**src/rtl/cpu_pkg.sv**
```systemverilog
// Shared CPU datapath constants and the write-back entry type used between
// the execute units and the register-file write port.
package cpu_pkg;

  localparam int XLEN   = 32;
  localparam int REG_AW = 5;
  localparam int NREGS  = 32;

  typedef struct packed {
    logic [REG_AW-1:0] rd;
    logic [XLEN-1:0]   data;
  } wb_entry;

endpackage

```
**src/rtl/wb_fifo.sv**
```systemverilog
// Synchronous FIFO buffering long-latency results until the write port is free.
// Push is ignored when full and pop is ignored when empty.
module wb_fifo
  import cpu_pkg::*;
#(
  parameter int DEPTH = 4
) (
  input  logic                     clk,
  input  logic                     rst_n,
  input  logic                     push,
  input  wb_entry                  push_data,
  input  logic                     pop,
  output wb_entry                  head,
  output logic [$clog2(DEPTH):0]   count,
  output logic                     full,
  output logic                     empty
);

  localparam int PW = $clog2(DEPTH);
  localparam logic [PW:0]   FULL_CNT = (PW+1)'(DEPTH);
  localparam logic [PW:0]   CNT_ONE  = (PW+1)'(1);
  localparam logic [PW-1:0] PTR_ONE  = PW'(1);

  wb_entry        mem [DEPTH];
  logic [PW-1:0]  wptr;
  logic [PW-1:0]  rptr;
  logic           do_push;
  logic           do_pop;

  assign full    = (count == FULL_CNT);
  assign empty   = (count == '0);
  assign do_push = push && !full;
  assign do_pop  = pop && !empty;
  assign head    = mem[rptr];

  // Storage needs no reset: the count alone decides which entries are live.
  always_ff @(posedge clk) begin
    if (do_push) begin
      mem[wptr] <= push_data;
    end
  end

  // Power-of-two depth lets the pointers wrap by plain overflow.
  always_ff @(posedge clk or negedge rst_n) begin
    if (!rst_n) begin
      wptr  <= '0;
      rptr  <= '0;
      count <= '0;
    end else begin
      if (do_push) wptr <= wptr + PTR_ONE;
      if (do_pop)  rptr <= rptr + PTR_ONE;
      case ({do_push, do_pop})
        2'b10:   count <= count + CNT_ONE;
        2'b01:   count <= count - CNT_ONE;
        default: count <= count;
      endcase
    end
  end

endmodule

```
**src/rtl/regfile_wb_seq.sv**
```systemverilog
// Write-back sequencer: arbitrates ALU and buffered long-latency results onto
// the single register-file write port and tracks pending destinations.
module regfile_wb_seq
  import cpu_pkg::*;
#(
  parameter int DEPTH = 4
) (
  input  logic                     clk,
  input  logic                     rst_n,
  input  logic                     alu_valid,
  input  logic [REG_AW-1:0]        alu_rd,
  input  logic [XLEN-1:0]          alu_data,
  input  logic                     lsu_valid,
  output logic                     lsu_ready,
  input  logic [REG_AW-1:0]        lsu_rd,
  input  logic [XLEN-1:0]          lsu_data,
  input  logic                     iss_valid,
  input  logic [REG_AW-1:0]        iss_rd,
  output logic                     rf_we,
  output logic [REG_AW-1:0]        rf_rw,
  output logic [XLEN-1:0]          rf_busw,
  output logic [NREGS-1:0]         busy,
  output logic [$clog2(DEPTH):0]   fifo_count
);

  wb_entry          fifo_head;
  wb_entry          fifo_in;
  logic             fifo_full;
  logic             fifo_empty;
  logic             fifo_push;
  logic             fifo_pop;
  logic             alu_sel;
  logic             fifo_wr;
  logic             iss_set;
  logic [NREGS-1:0] busy_next;

  // ALU writes to x0 are dropped so they do not block the FIFO from draining.
  assign alu_sel   = alu_valid && (alu_rd != '0);
  assign fifo_pop  = !alu_sel && !fifo_empty;
  assign fifo_wr   = fifo_pop && (fifo_head.rd != '0);
  assign iss_set   = iss_valid && (iss_rd != '0);
  assign lsu_ready = !fifo_full;
  assign fifo_push = lsu_valid && lsu_ready;
  assign fifo_in   = '{rd: lsu_rd, data: lsu_data};

  wb_fifo #(
    .DEPTH(DEPTH)
  ) u_fifo (
    .clk       (clk),
    .rst_n     (rst_n),
    .push      (fifo_push),
    .push_data (fifo_in),
    .pop       (fifo_pop),
    .head      (fifo_head),
    .count     (fifo_count),
    .full      (fifo_full),
    .empty     (fifo_empty)
  );

  // A new issue to a register retiring this cycle must win, so set follows clear.
  always_comb begin
    busy_next = busy;
    if (fifo_wr) busy_next[fifo_head.rd] = 1'b0;
    if (iss_set) busy_next[iss_rd] = 1'b1;
    busy_next[0] = 1'b0;
  end

  always_ff @(posedge clk or negedge rst_n) begin
    if (!rst_n) begin
      busy <= '0;
    end else begin
      busy <= busy_next;
    end
  end

  always_ff @(posedge clk or negedge rst_n) begin
    if (!rst_n) begin
      rf_we   <= 1'b0;
      rf_rw   <= '0;
      rf_busw <= '0;
    end else begin
      rf_we <= alu_sel || fifo_wr;
      if (alu_sel) begin
        rf_rw   <= alu_rd;
        rf_busw <= alu_data;
      end else if (fifo_wr) begin
        rf_rw   <= fifo_head.rd;
        rf_busw <= fifo_head.data;
      end
    end
  end

endmodule

```
**config.mk**
```make
export PLATFORM = asap7
export DESIGN_NAME = regfile_wb_seq
export DESIGN_NICKNAME = d
export VERILOG_FILES = /design/src/rtl/cpu_pkg.sv /design/src/rtl/wb_fifo.sv /design/src/rtl/regfile_wb_seq.sv
export SDC_FILE = /design/constraint.sdc
export NUM_CORES = 1
export LEC_CHECK = 0
export ABC_CLOCK_PERIOD_IN_PS = 940
export BUFFER_PORTS_ARGS = -buffer_cell BUFx4_ASAP7_75t_R
export CAP_MARGIN = 25
export CELL_PAD_IN_SITES_DETAIL_PLACEMENT = 1
export CELL_PAD_IN_SITES_GLOBAL_PLACEMENT = 1
export CORE_MARGIN = 1
export CORE_UTILIZATION = 31
export CORNER = WC
export CTS_CLUSTER_DIAMETER = 8
export DETAILED_ROUTE_END_ITERATION = 16
export PLACE_DENSITY = 0.57
export SYNTH_ARGS = -nofsm -noshare
export SYNTH_HDL_FRONTEND = slang
export SYNTH_SLANG_ARGS = --single-unit
```
**constraint.sdc**
```tcl
# times in ps, capacitances in fF
create_clock -name clk -period 940 [get_ports clk]
set_input_delay 188 -clock clk [delete_from_list [all_inputs] [get_ports clk]]
set_output_delay 188 -clock clk [all_outputs]
set_load 2 [all_outputs]
```
### Word-level counts from Yosys, hierarchy flattened

Memory sizes are Yosys's and may differ from the RTL's.
Cells that the tools add are included.
Widths: inputs -> output; s select.

* add/subtract/negate cells: 4
* $mul: 0
* div/mod/pow operators: 0
* $lt $le $gt $ge: 4
* equal/unequal tests: 3
* shifts and indexed selects: 0
* muxes and demuxes: 13
* bitwise operators: 3
* reduce and logical (&&, ||, !) cells: 19

Operators with widths (count)
* $mux 32: 4
* $and 32x32->32: 1
* $not 32->32: 1
* $or 32x32->32: 1
* $reduce_bool 5->1: 3
* $lt 5x6->1 const B: 2
* $demux 1 s5: 2
* $ge 5x1->1 const B: 2
* $mux 5: 2
* $logic_and 1x1->1: 9
* $pmux 3 s2: 1
* $add 2x1->2 const B: 2
* $mux 1: 4
* $reduce_bool 2->1: 2
* $add 3x1->3 const B: 1
* $eq 3x3->1 const B: 1
* $logic_not 1->1: 3
* $logic_not 3->1: 1
* $sub 3x1->3 const B: 1
* $eq 2x1->1 const B: 1
* $eq 2x2->1 const B: 1
* $logic_or 1x1->1: 1

* register bits after elaboration: 76
* bits in latches: 0
* bits in writable memories: 148
* bits in read-only memories: 0
* bits of input ports: 84
* output and inout port bits: 74
* logic and storage cells: 54
* memories kept: 1

Memories
* u_fifo.mem: depth 4, width 37, rd ports 1, clocked after Yosys merged registers in 0, wr ports 1, line wb_fifo.sv:24 `wb_entry mem [DEPTH];`

### Longest topological paths before layout

Gate-level depths: netlist (run 1).
An unclocked memory read counts as a cell.

* depth in word-level cells: 10
* depth in mapped cells: 9
* gate-level depth less buffers: 5

### Hierarchy

Synthesis (run 1) repeated with hierarchy kept, for this count alone.

* cell total of the unflattened synthesis: 1256
* area, all modules: 162.086 µm²

Modules (own cells, without submodules)
* wb_fifo: times used 1, cells each 814, area each 103.547 µm², sequential area each 45.810 µm²
* regfile_wb_seq: times used 1, cells each 442, area each 58.539 µm², sequential area each 26.157 µm²

### Least setup slack after synthesis (run 1)

No wires, ideal clock.

* path type: input -> register
* from: input alu_rd[4]
* to: register rf_busw[21]
* setup time: 35.9 ps
* data arrival time: 528.0 ps
* data required time: 904.1 ps
* setup slack: 376.1 ps
* stages: 6
* buffers on the path: 1
* cell sequence: OR5x1 > NAND2x2 > AND5x1 > AND3x2 > BUFx3 > AO221x1

* word-level cells in the longest chain between the ends: 6
* elaborated cells between the ends (all ways): 7
* classes of those cells: mux (1); reduce/logical (6)

RTL lines
* start: declaration: line regfile_wb_seq.sv:11 `input logic [REG_AW-1:0] alu_rd,`
* $reduce_bool 5->1 (*): line regfile_wb_seq.sv:38 `assign alu_sel = alu_valid && (alu_rd != '0);`
* $logic_and 1x1->1 (*): line regfile_wb_seq.sv:38
* $logic_not 1->1: line regfile_wb_seq.sv:39 `assign fifo_pop = !alu_sel && !fifo_empty;`
* $logic_and 1x1->1: line regfile_wb_seq.sv:39
* $logic_and 1x1->1: line regfile_wb_seq.sv:40 `assign fifo_wr = fifo_pop && (fifo_head.rd != '0);`
* $reduce_bool 2->1 (no line)
* end signal: assignment: line regfile_wb_seq.sv:85 `rf_busw <= alu_data;`
* end signal: assignment: line regfile_wb_seq.sv:88 `rf_busw <= fifo_head.data;`
* end: declaration: line regfile_wb_seq.sv:21 `output logic [XLEN-1:0] rf_busw,`

Every way passes the cells marked *; elsewhere a longest branch is shown, timed or not.
A chain may end at the register's enable or synchronous reset.

### Worst setup path after layout (run 1)

* from: register u_fifo.rptr[1]
* to: register rf_busw[2]

* word-level cells in the longest chain between the ends: 4
* elaborated cells between the ends (all ways): 6
* classes of those cells: mux (2); reduce/logical (3); memory (1)

RTL lines
* start: declaration: line wb_fifo.sv:26 `logic [PW-1:0] rptr;`
* start signal: assignment: line wb_fifo.sv:51 `if (do_pop) rptr <= rptr + PTR_ONE;`
* $mem_v2 4x37 (*)
* $reduce_bool 5->1: line regfile_wb_seq.sv:40
* $logic_and 1x1->1: line regfile_wb_seq.sv:40
* $reduce_bool 2->1 (no line)

Every way passes the cells marked *; elsewhere a longest branch is shown, timed or not. The select of a mux whose other input is x is not followed.

==> results of run 1 <==
## flip-flops by register name (all words and copies together) (netlist names)
signal,flops
rf_rw,5
busy,31
rf_we,1
u_fifo.count,3
u_fifo.rptr,2
rf_busw,32
u_fifo.mem,148
u_fifo.wptr,2
## power by group
part	switching (mW)	internal, mW	leakage, nW
clock	0.0990	0.122	168
combinational	0.313	0.316	1110
sequential	0.0732	0.420	629
total	0.485	0.858	1910
## final timing paths
kind / endpoint / slack, ps / cells past startpoint
min reg2reg: busy[4] / 101 / 2
max reg2reg: rf_busw[2] / 232 / 6
max: rf_busw[2] / 232 / 6
min: busy[23] / 93 / 1
min in group clk: busy[4] / 101 / 2
max in group asynchronous: rf_busw[6] / 647 / 2
## routing by layer
metal / vias up / routed length, µm / GRT usage [%]
M7: - / 0 / 0
M6: 0 / 0 / 0
M5: 2 / 143 / 2.07
M4: 121 / 318 / 1.96
M3: 522 / 1740 / 13.9
M2: 6392 / 1910 / 20.9
M1: 4380 / - / -
## worst reg2reg max path, stage by stage (launching register included)
cell	delay (ps)
DFFASRHQNx1	154
INVx3	111
OA211x2	107
NOR2x1	20
BUFx2	70
AND3x2	130
AO221x1	81
## layout make-up
| type | count | area [µm²] | share of cell area, % |
|---|---|---|---|
| repair buffers | 169 | 17.2 | 9.19 |
| tie cells | 77 | 3.37 | 1.80 |
| well taps | 168 | 4.90 | 2.62 |
| inverters | 159 | 7.03 | 3.76 |
| multi-input cells | 722 | 73.2 | 39.2 |
| flip-flops and latches | 224 | 72.0 | 38.5 |
| clock buffers | 23 | 6.46 | 3.46 |
| clock inverters | 13 | 2.68 | 1.44 |
## per-stage QoR
| stage | area, µm² | util [%] | power (mW) | hold WS (ps) | setup WS [ps] |
|---|---|---|---|---|---|
| floorplan | 164 | - | 1.01 | 98.4 | 376 |
| global placement | 178 | 34.5 | 1.13 | 100 | 237 |
| detailed placement | 178 | 34.5 | 1.13 | 101 | 231 |
| CTS | 187 | 36.2 | 1.36 | 99.1 | 224 |
| global route | 187 | 36.2 | 1.40 | 92.0 | 194 |
| finish | 187 | 36.2 | 1.35 | 92.8 | 232 |
## cell usage after synthesis, drive strengths merged
cell | count | area share [%]
OAI21 | 2 | 0.15
AO22 | 21 | 1.8
OA211 | 102 | 7.4
OR3 | 14 | 0.77
OR5 | 1 | 0.073
INV | 159 | 4.4
AO32 | 14 | 1.0
AO211 | 10 | 1.5
OA21 | 5 | 0.32
DFFHQN | 148 | 27
TIELO | 1 | 0.027
AND4 | 4 | 0.25
NOR2 | 148 | 8.1
AO221 | 34 | 3.1
BUF | 103 | 5.2
NAND2 | 72 | 4.0
XNOR2 | 6 | 0.60
AND2 | 18 | 1.1
AO21 | 186 | 10
AND5 | 1 | 0.073
AOI211 | 8 | 0.87
DFFASRHQN | 76 | 18
AND3 | 40 | 2.2
TIEHI | 1 | 0.027
OR2 | 3 | 0.16
OR4 | 33 | 2.1
## cell families (layout without fill, tap and decap cells)
kind of cell / Yosys count / in the layout / share of synthesized area, %
XOR/XNOR: 6 / 6 / 0.599
flip-flops: 224 / 224 / 44.8
other: 2 / 77 / 0.0544
AND/OR/NAND/NOR: 334 / 334 / 18.8
buffers and inverters: 262 / 364 / 9.56
AO/OA/AOI/OAI: 382 / 382 / 26.2
==> results.txt, run 1 <==
The die span in x was 24.8 µm; the peak clock frequency supported by timing was 1410 MHz. The final RePlAce weighted congestion is 0.558. For the worst-skew pair, the clock arrives at the later sink with an insertion delay of 132 ps. Of all nets on the critical path, the largest fanout is 41.

The count of synthesis-stage warnings from yosys is 1. The class of the worst hold path is primary input to async pin. The tools report the arrival time of data at the critical path endpoint as 800 ps. The signal on the critical path passes through INVx3 > OA211x2 > NOR2x1 > BUFx2 > AND3x2 > AO221x1. The logs give 20 for the CTS buffer count and 4.12 mm for the post-detailed-routing wire length.

Setup violations remaining at the end of the flow were counted as 0. Power per standard cell area: 7200 mW/mm². The largest single stage delay on the critical path is 154 ps. Shortest period the worst path allows: 708 ps. STA classifies the critical path startpoint as a flip-flop.

The clock slew at the register clock pins of the worst setup and hold paths was 19 ps; the number of levels in the clock H-tree was 1. The logs give 0 for the final count of pins violating max slew and 310 for the number of DRC violations after detailed-routing iteration 0. In this run the cell area of the synthesized design comes to 161 µm². Setup repair after global routing left no endpoint under its margin. 158 I/O pins were placed. The number of setup buffers added after CTS is 0. The routed wirelength normalized by instance count came out at 2.65 µm. The count of vias placed by the detailed router is 11.4k. Synthesis handed over a netlist of 1210 instances. Number of buffers and inverters on the critical path: 2. For the pin with the worst max-slew slack, the measured transition is 258 ps. The HPWL after detailed placement came out at 2.77 mm. The floorplan has 84 rows.

The placed instance count came out at 1519. In the final timing run, aggregate negative setup slack is 0 ps. Grouping stages by cell kind, the critical path spends the most delay in buffers and inverters. The library cells used most frequently in the layout, excluding fill and tap cells, are 185 x AO21x1, 157 x INVx1, 156 x BUFx4. 0 antenna diodes ended up in the layout. In the routed layout, each cell is associated on average with a via count of 7.34.

The finished layout holds 1555 standard cells, fillers aside. The first global-routing pass estimated 6.07 mm of wire. The number of global-route vias before repair was 10.1k; the worst-case headroom to the max-slew limit was 19.5%. The number of distinct library cells after synthesis came out at 37. The tools report the length of the first detailed-routing pass in iterations as 4.

The number of hold buffers added after cts came out at 0. TritonCTS built the clock tree. Cells with a size suffix above 1 make up 26.3% of the layout. In this run the vertical extent of the chip is 24.8 µm. Clock tree synthesis selected as its root buffer the cell BUFx8. For this run, the total global-route usage over all layers was measured as 7.91%. The run gives 613 µm² as the floorplan die area.

In this run the tool buffered the top-level ports with 156 buffer cells. Once the floorplan was initialized, standard cells occupied 31.2% of the core. In this run the worst setup path begins at u_fifo.rptr[1].

The run gives 1910 nW as the leakage power of the design. The net count of the finished layout is 1457. In the routed design, unresolved DRC markers number 0. The quantity of gates resized following cts was 0; the ratio of final minimum period to clock period was 75.3%. The run gives 16.0 ps as the worst-case clock skew.

Synthesis inferred 224 register bits. Entering global routing, the biggest net connects 101 pins. The number of max-capacitance violations reported is 0, and the count of final hold-check violations is 0. The slowest stage of the critical path belongs to the cell DFFASRHQNx1. The worst setup path is of the flip-flop to flip-flop kind. Relative to the synthesized area, the layout overhead comes to 16.3%. Startpoint of the most critical register-to-register path: u_fifo.rptr[1].

The run gives 3 as the number of buffers between clock root and the deepest sink. Leaving out fill and tap cells, the most frequent cell in the layout is AO21x1. Clock sink count: 224. The flow ran to the end, and the final reports show no timing, DRC or antenna violations. The floorplan step defined a core boundary enclosing 516 µm².

For the worst setup path, the data required time is 1032 ps. The run gives 2903 as the count of filler cells inserted in the layout. Each instance of the synthesized netlist takes up on average 0.133 µm². Global routing finished with a remaining overflow of 0. The run gives 0 as the count of nets left with antenna violations after detail routing. The worst-case IR drop observed on VDD is 0.00186 V.

The category of the worst setup path capture point was a flip-flop. The sequential cell area fraction in the yosys report was 44.8%.
(Power assumes the default switching activity.)
==> inputs of run 2 (changes only) <==
Settings changed: ABC_AREA from default to 1, ABC_CLOCK_PERIOD_IN_PS 940 to 730.
Clock period 940 ps to 730 ps, I/O delays scaled along.
==> results.txt, run 2 <==
Class of the worst hold path: primary input to async pin (unchanged). The final-layout setup total negative slack was 0 ps (unchanged); the count of final hold-check violations was 0 (unchanged). The die span in x was 24.9 µm (was 24.8 µm); the area of combinational cells with multiple inputs was 78.5 µm² (was 73.2 µm²). The source-to-sink clock delay at the later pin of the worst-skew pair was 129 ps (was 132 ps).

The logs give 260 (was 310) for the number of DRC violations after detailed-routing iteration 0 and 163 µm² (was 161 µm²) for the area of the mapped netlist. The number of max-capacitance violations reported came out at 0 (unchanged). Clock root buffer: BUFx8 (unchanged). Most frequent cells in the layout: 344 x AO21x1, 179 x NOR2x1, 156 x BUFx4 (was 185 x AO21x1, 157 x INVx1, 156 x BUFx4). The post-synthesis area per instance was 0.134 µm² (was 0.133 µm²); the count of synthesis-stage warnings from yosys was 1 (unchanged).

The commonest non-fill, non-tap cell in the layout is AO21x1 (unchanged). The tools report the startpoint of the most critical register-to-register path as u_fifo.rptr[1] (unchanged). The tools report the worst-case clock skew as 12.7 ps (was 16.0 ps). The logs give 0.00235 V (was 0.00186 V) for the maximum vdd ir drop and 1600 MHz (was 1410 MHz) for the peak clock frequency supported by timing. The kind of launch point of the worst setup path was a flip-flop (unchanged).

The routed wirelength normalized by instance count works out to 2.44 µm (was 2.65 µm). Most instantiated cells after synthesis: 344 x AO21x1, 179 x NOR2x1, 148 x DFFHQNx1 (was 185 x AO21x1, 157 x INVx1, 148 x DFFHQNx1, 148 x NOR2x1, 102 x OA211x2). The delay of the slowest cell on the worst path was 118 ps (was 154 ps); the sequential standard cell area was 72.0 µm² (unchanged).

The register bank with the most flops is u_fifo.mem (unchanged). The initial core utilization came out at 31.4% (was 31.2%). For the cell count after synthesis, the log shows 1218 (was 1210). The final non-filler cell area was 191 µm² (was 187 µm²). The remaining design rule violation count came out at 0 (unchanged).

The power per standard cell area works out to 9190 mW/mm² (was 7200 mW/mm²). TritonCTS built the clock tree. The quantity of gates resized following cts was 0 (unchanged); the area of placed instances was 181 µm² (was 178 µm²).

The number of flip-flops under the largest register name works out to 148 (unchanged). The tools report the category of the worst setup path capture point as a flip-flop (unchanged). The number of buffers between clock root and the deepest sink is 3 (unchanged), and the top cell type's share of synthesized area is 26.5% (was 26.9%). The biggest fanout along the worst timing path was 42 (was 41); the number of cells on the worst reg-to-reg path was 10 (was 6). Biggest regs: u_fifo.mem x148, rf_busw x32, busy x31 (unchanged).

The number of buffers and inverters on the critical path works out to 3 (was 2). The aggregate global-route resource usage was 7.56% (was 7.91%). The tools report the launch point of the critical path as u_fifo.rptr[1] (unchanged). The sequential cell area fraction in the yosys report was 44.2% (was 44.8%); the count of vias placed by the detailed router was 10.7k (was 11.4k). The terminus of the critical flop-to-flop path is rf_busw[21] (was rf_busw[2]).

The core area is 518 µm² (was 516 µm²), and the clock sink count is 224 (unchanged). The number of vias per cell works out to 6.72 (was 7.34). The remaining global-route overflow was 0 (unchanged). The run finished with clean final reports.

The length of the first detailed-routing pass in iterations is 4 (unchanged), and the floorplan die area is 621 µm² (was 613 µm²). The tools report the final number of setup-violating endpoints as 0 (unchanged). The register bit total from synthesis came out at 224 (unchanged). Setup repair after global routing left no endpoint under its margin. The final RePlAce weighted congestion is 0.528 (was 0.558).

The ratio of final minimum period to clock period works out to 85.4% (was 75.3%). Ranking of synthesized cells by area: DFFHQNx1 27%, AO21x1 18%, DFFASRHQNx1 18% (was DFFHQNx1 27%, DFFASRHQNx1 18%, AO21x1 10%). Post-detailed-routing wire length: 3.90 mm (was 4.12 mm). The number of buffers added for setup after CTS is 0 (unchanged). Number of distinct library cells after synthesis: 27 (was 37). Family of cells with the greatest summed delay on the critical path: buffers and inverters (unchanged).

The clock slew at the register clock pins of the worst setup and hold paths came out at 20 ps (was 19 ps). Most used standard cell by instance count after synthesis: AO21x1 (unchanged). The count of filler cells inserted in the layout was 2935 (was 2903).

The run gives 819 ps (was 1032 ps) as the worst path required time. Worst path cell trace: BUFx5 > OAI21x1 > NOR2x1 > NOR2x1 > NOR2x1 > INVx1 > OAI21x1 > BUFx3 > NAND3x1 > NAND2x2 (was INVx3 > OA211x2 > NOR2x1 > BUFx2 > AND3x2 > AO221x1). The die height came out at 24.9 µm (was 24.8 µm).

Number of global-route vias before repair: 10.3k (was 10.1k). The number of nets in the final layout is 1499 (was 1457), and the number of levels in the clock H-tree is 1 (unchanged). The logs give 0 (unchanged) for the number of inserted diodes and 2.67 mm (was 2.77 mm) for the HPWL after detailed placement. The quantity of I/O buffers inserted on ports was 156 (unchanged).

The critical path start-end classification was flip-flop to flip-flop (unchanged). The slowest stage cell on the critical path is DFFASRHQNx1 (unchanged). The run gives 712 ps (was 800 ps) as the arrival time of data at the critical path endpoint. The global-route wire length before repair was 5.90 mm (was 6.07 mm).

The logs give 0 (unchanged) for the number of hold buffers added after cts and 75 (was 101) for the pin count of the biggest net entering global routing. The logs give 158 (unchanged) for the number of placed I/O pins and 0 (unchanged) for the count of nets left with antenna violations after detail routing. The leakage power of the design was 1910 nW (about the same); the number of core rows was 84 (unchanged).

The most area-hungry cell type in the Yosys netlist is DFFHQNx1 (unchanged). The dominant register cell in the synthesized netlist was DFFHQNx1 (unchanged). Final count of pins violating max slew: 0 (unchanged).

The transition time of the tightest slew-check pin came out at 255 ps (was 258 ps). The fraction of synthesis flops using an asynchronous set or reset pin came out at 33.9% (unchanged). Shortest period the worst path allows: 623 ps (was 708 ps).

The CTS buffer count came out at 22 (was 20). In this design, the critical path's most frequently occurring cell is NOR2x1. The worst-case headroom to the max-slew limit is 20.2% (was 19.5%), and the reg-to-reg setup timing slack is 107 ps (was 232 ps). The post-synthesis to final-layout area growth works out to 17.7% (was 16.3%). The layout cell share with drive strength beyond 1 works out to 18.8% (was 26.3%).
## run 2: changes by cell type in the layout (fill, tap and decap cells not counted), sizes merged, moves of 38 or more
cell / previous run / this run
OA211: 102 / 0
NAND3: 0 / 38
NAND2: 72 / 138
AO21: 186 / 344
INV: 166 / 100
OAI21: 2 / 52
## run 2: cell families (layout without fill, tap and decap cells)
group / count (synthesis) / in the layout / synth area share, %
flip-flops: 224 / 224 / 44.2
AND/OR/NAND/NOR: 388 / 388 / 23.8
AO/OA/AOI/OAI: 420 / 420 / 24.0
XOR/XNOR: 5 / 5 / 0.493
buffers and inverters: 179 / 315 / 7.47
other: 2 / 77 / 0.0538
## run 2: how the worst max path moves through the flow
stage	slack, ps	cells past startpoint	endpoint
floorplan	232	10	rf_busw[16]
global placement	113	10	rf_busw[24]
detailed placement	107	9	rf_busw[8]
CTS	101	10	rf_busw[20]
global route	71	10	rf_busw[24]
finish	107	10	rf_busw[21]
## run 2: area by class of cell
| class | count | share of cell area (%) |
|---|---|---|
| inverters | 95 | 2.29 |
| repair buffers | 182 | 9.57 |
| clock inverters | 10 | 1.13 |
| well taps | 168 | 2.56 |
| clock buffers | 28 | 4.10 |
| multi-input cells | 813 | 41.0 |
| tie cells | 77 | 1.76 |
| flip-flops and latches | 224 | 37.6 |
## run 2: power breakdown
part           internal [mW]  switching [mW]  total [mW]  leakage [nW]
clock network          0.186           0.128       0.313           190
logic                  0.387           0.425       0.813          1080
registers              0.542          0.0903       0.633           640
total                   1.11           0.643        1.76          1910
## run 2: stage by stage
step                hold WS (ps)  total power [mW]  setup slack [ps]  std cells  util [%]
finish                      59.1              1.76               107       1597      37.0
floorplan                   94.6              1.31               232       1293         -
global route                55.6              1.84              70.8       1597      37.0
global placement            98.4              1.46               113       1559      35.0
CTS                         56.2              1.78               101       1597      37.0
detailed placement          99.2              1.47               107       1559      35.0
## run 2: layer usage
| layer | vias up | GRT usage (%) | wire, µm |
|---|---|---|---|
| M7 | - | 0.598 | 12 |
| M2 | 5953 | 18.7 | 1770 |
| M4 | 122 | 1.25 | 212 |
| M1 | 4290 | - | - |
| M5 | 2 | 1.64 | 134 |
| M3 | 364 | 14.6 | 1770 |
| M6 | 2 | 0.548 | 10 |
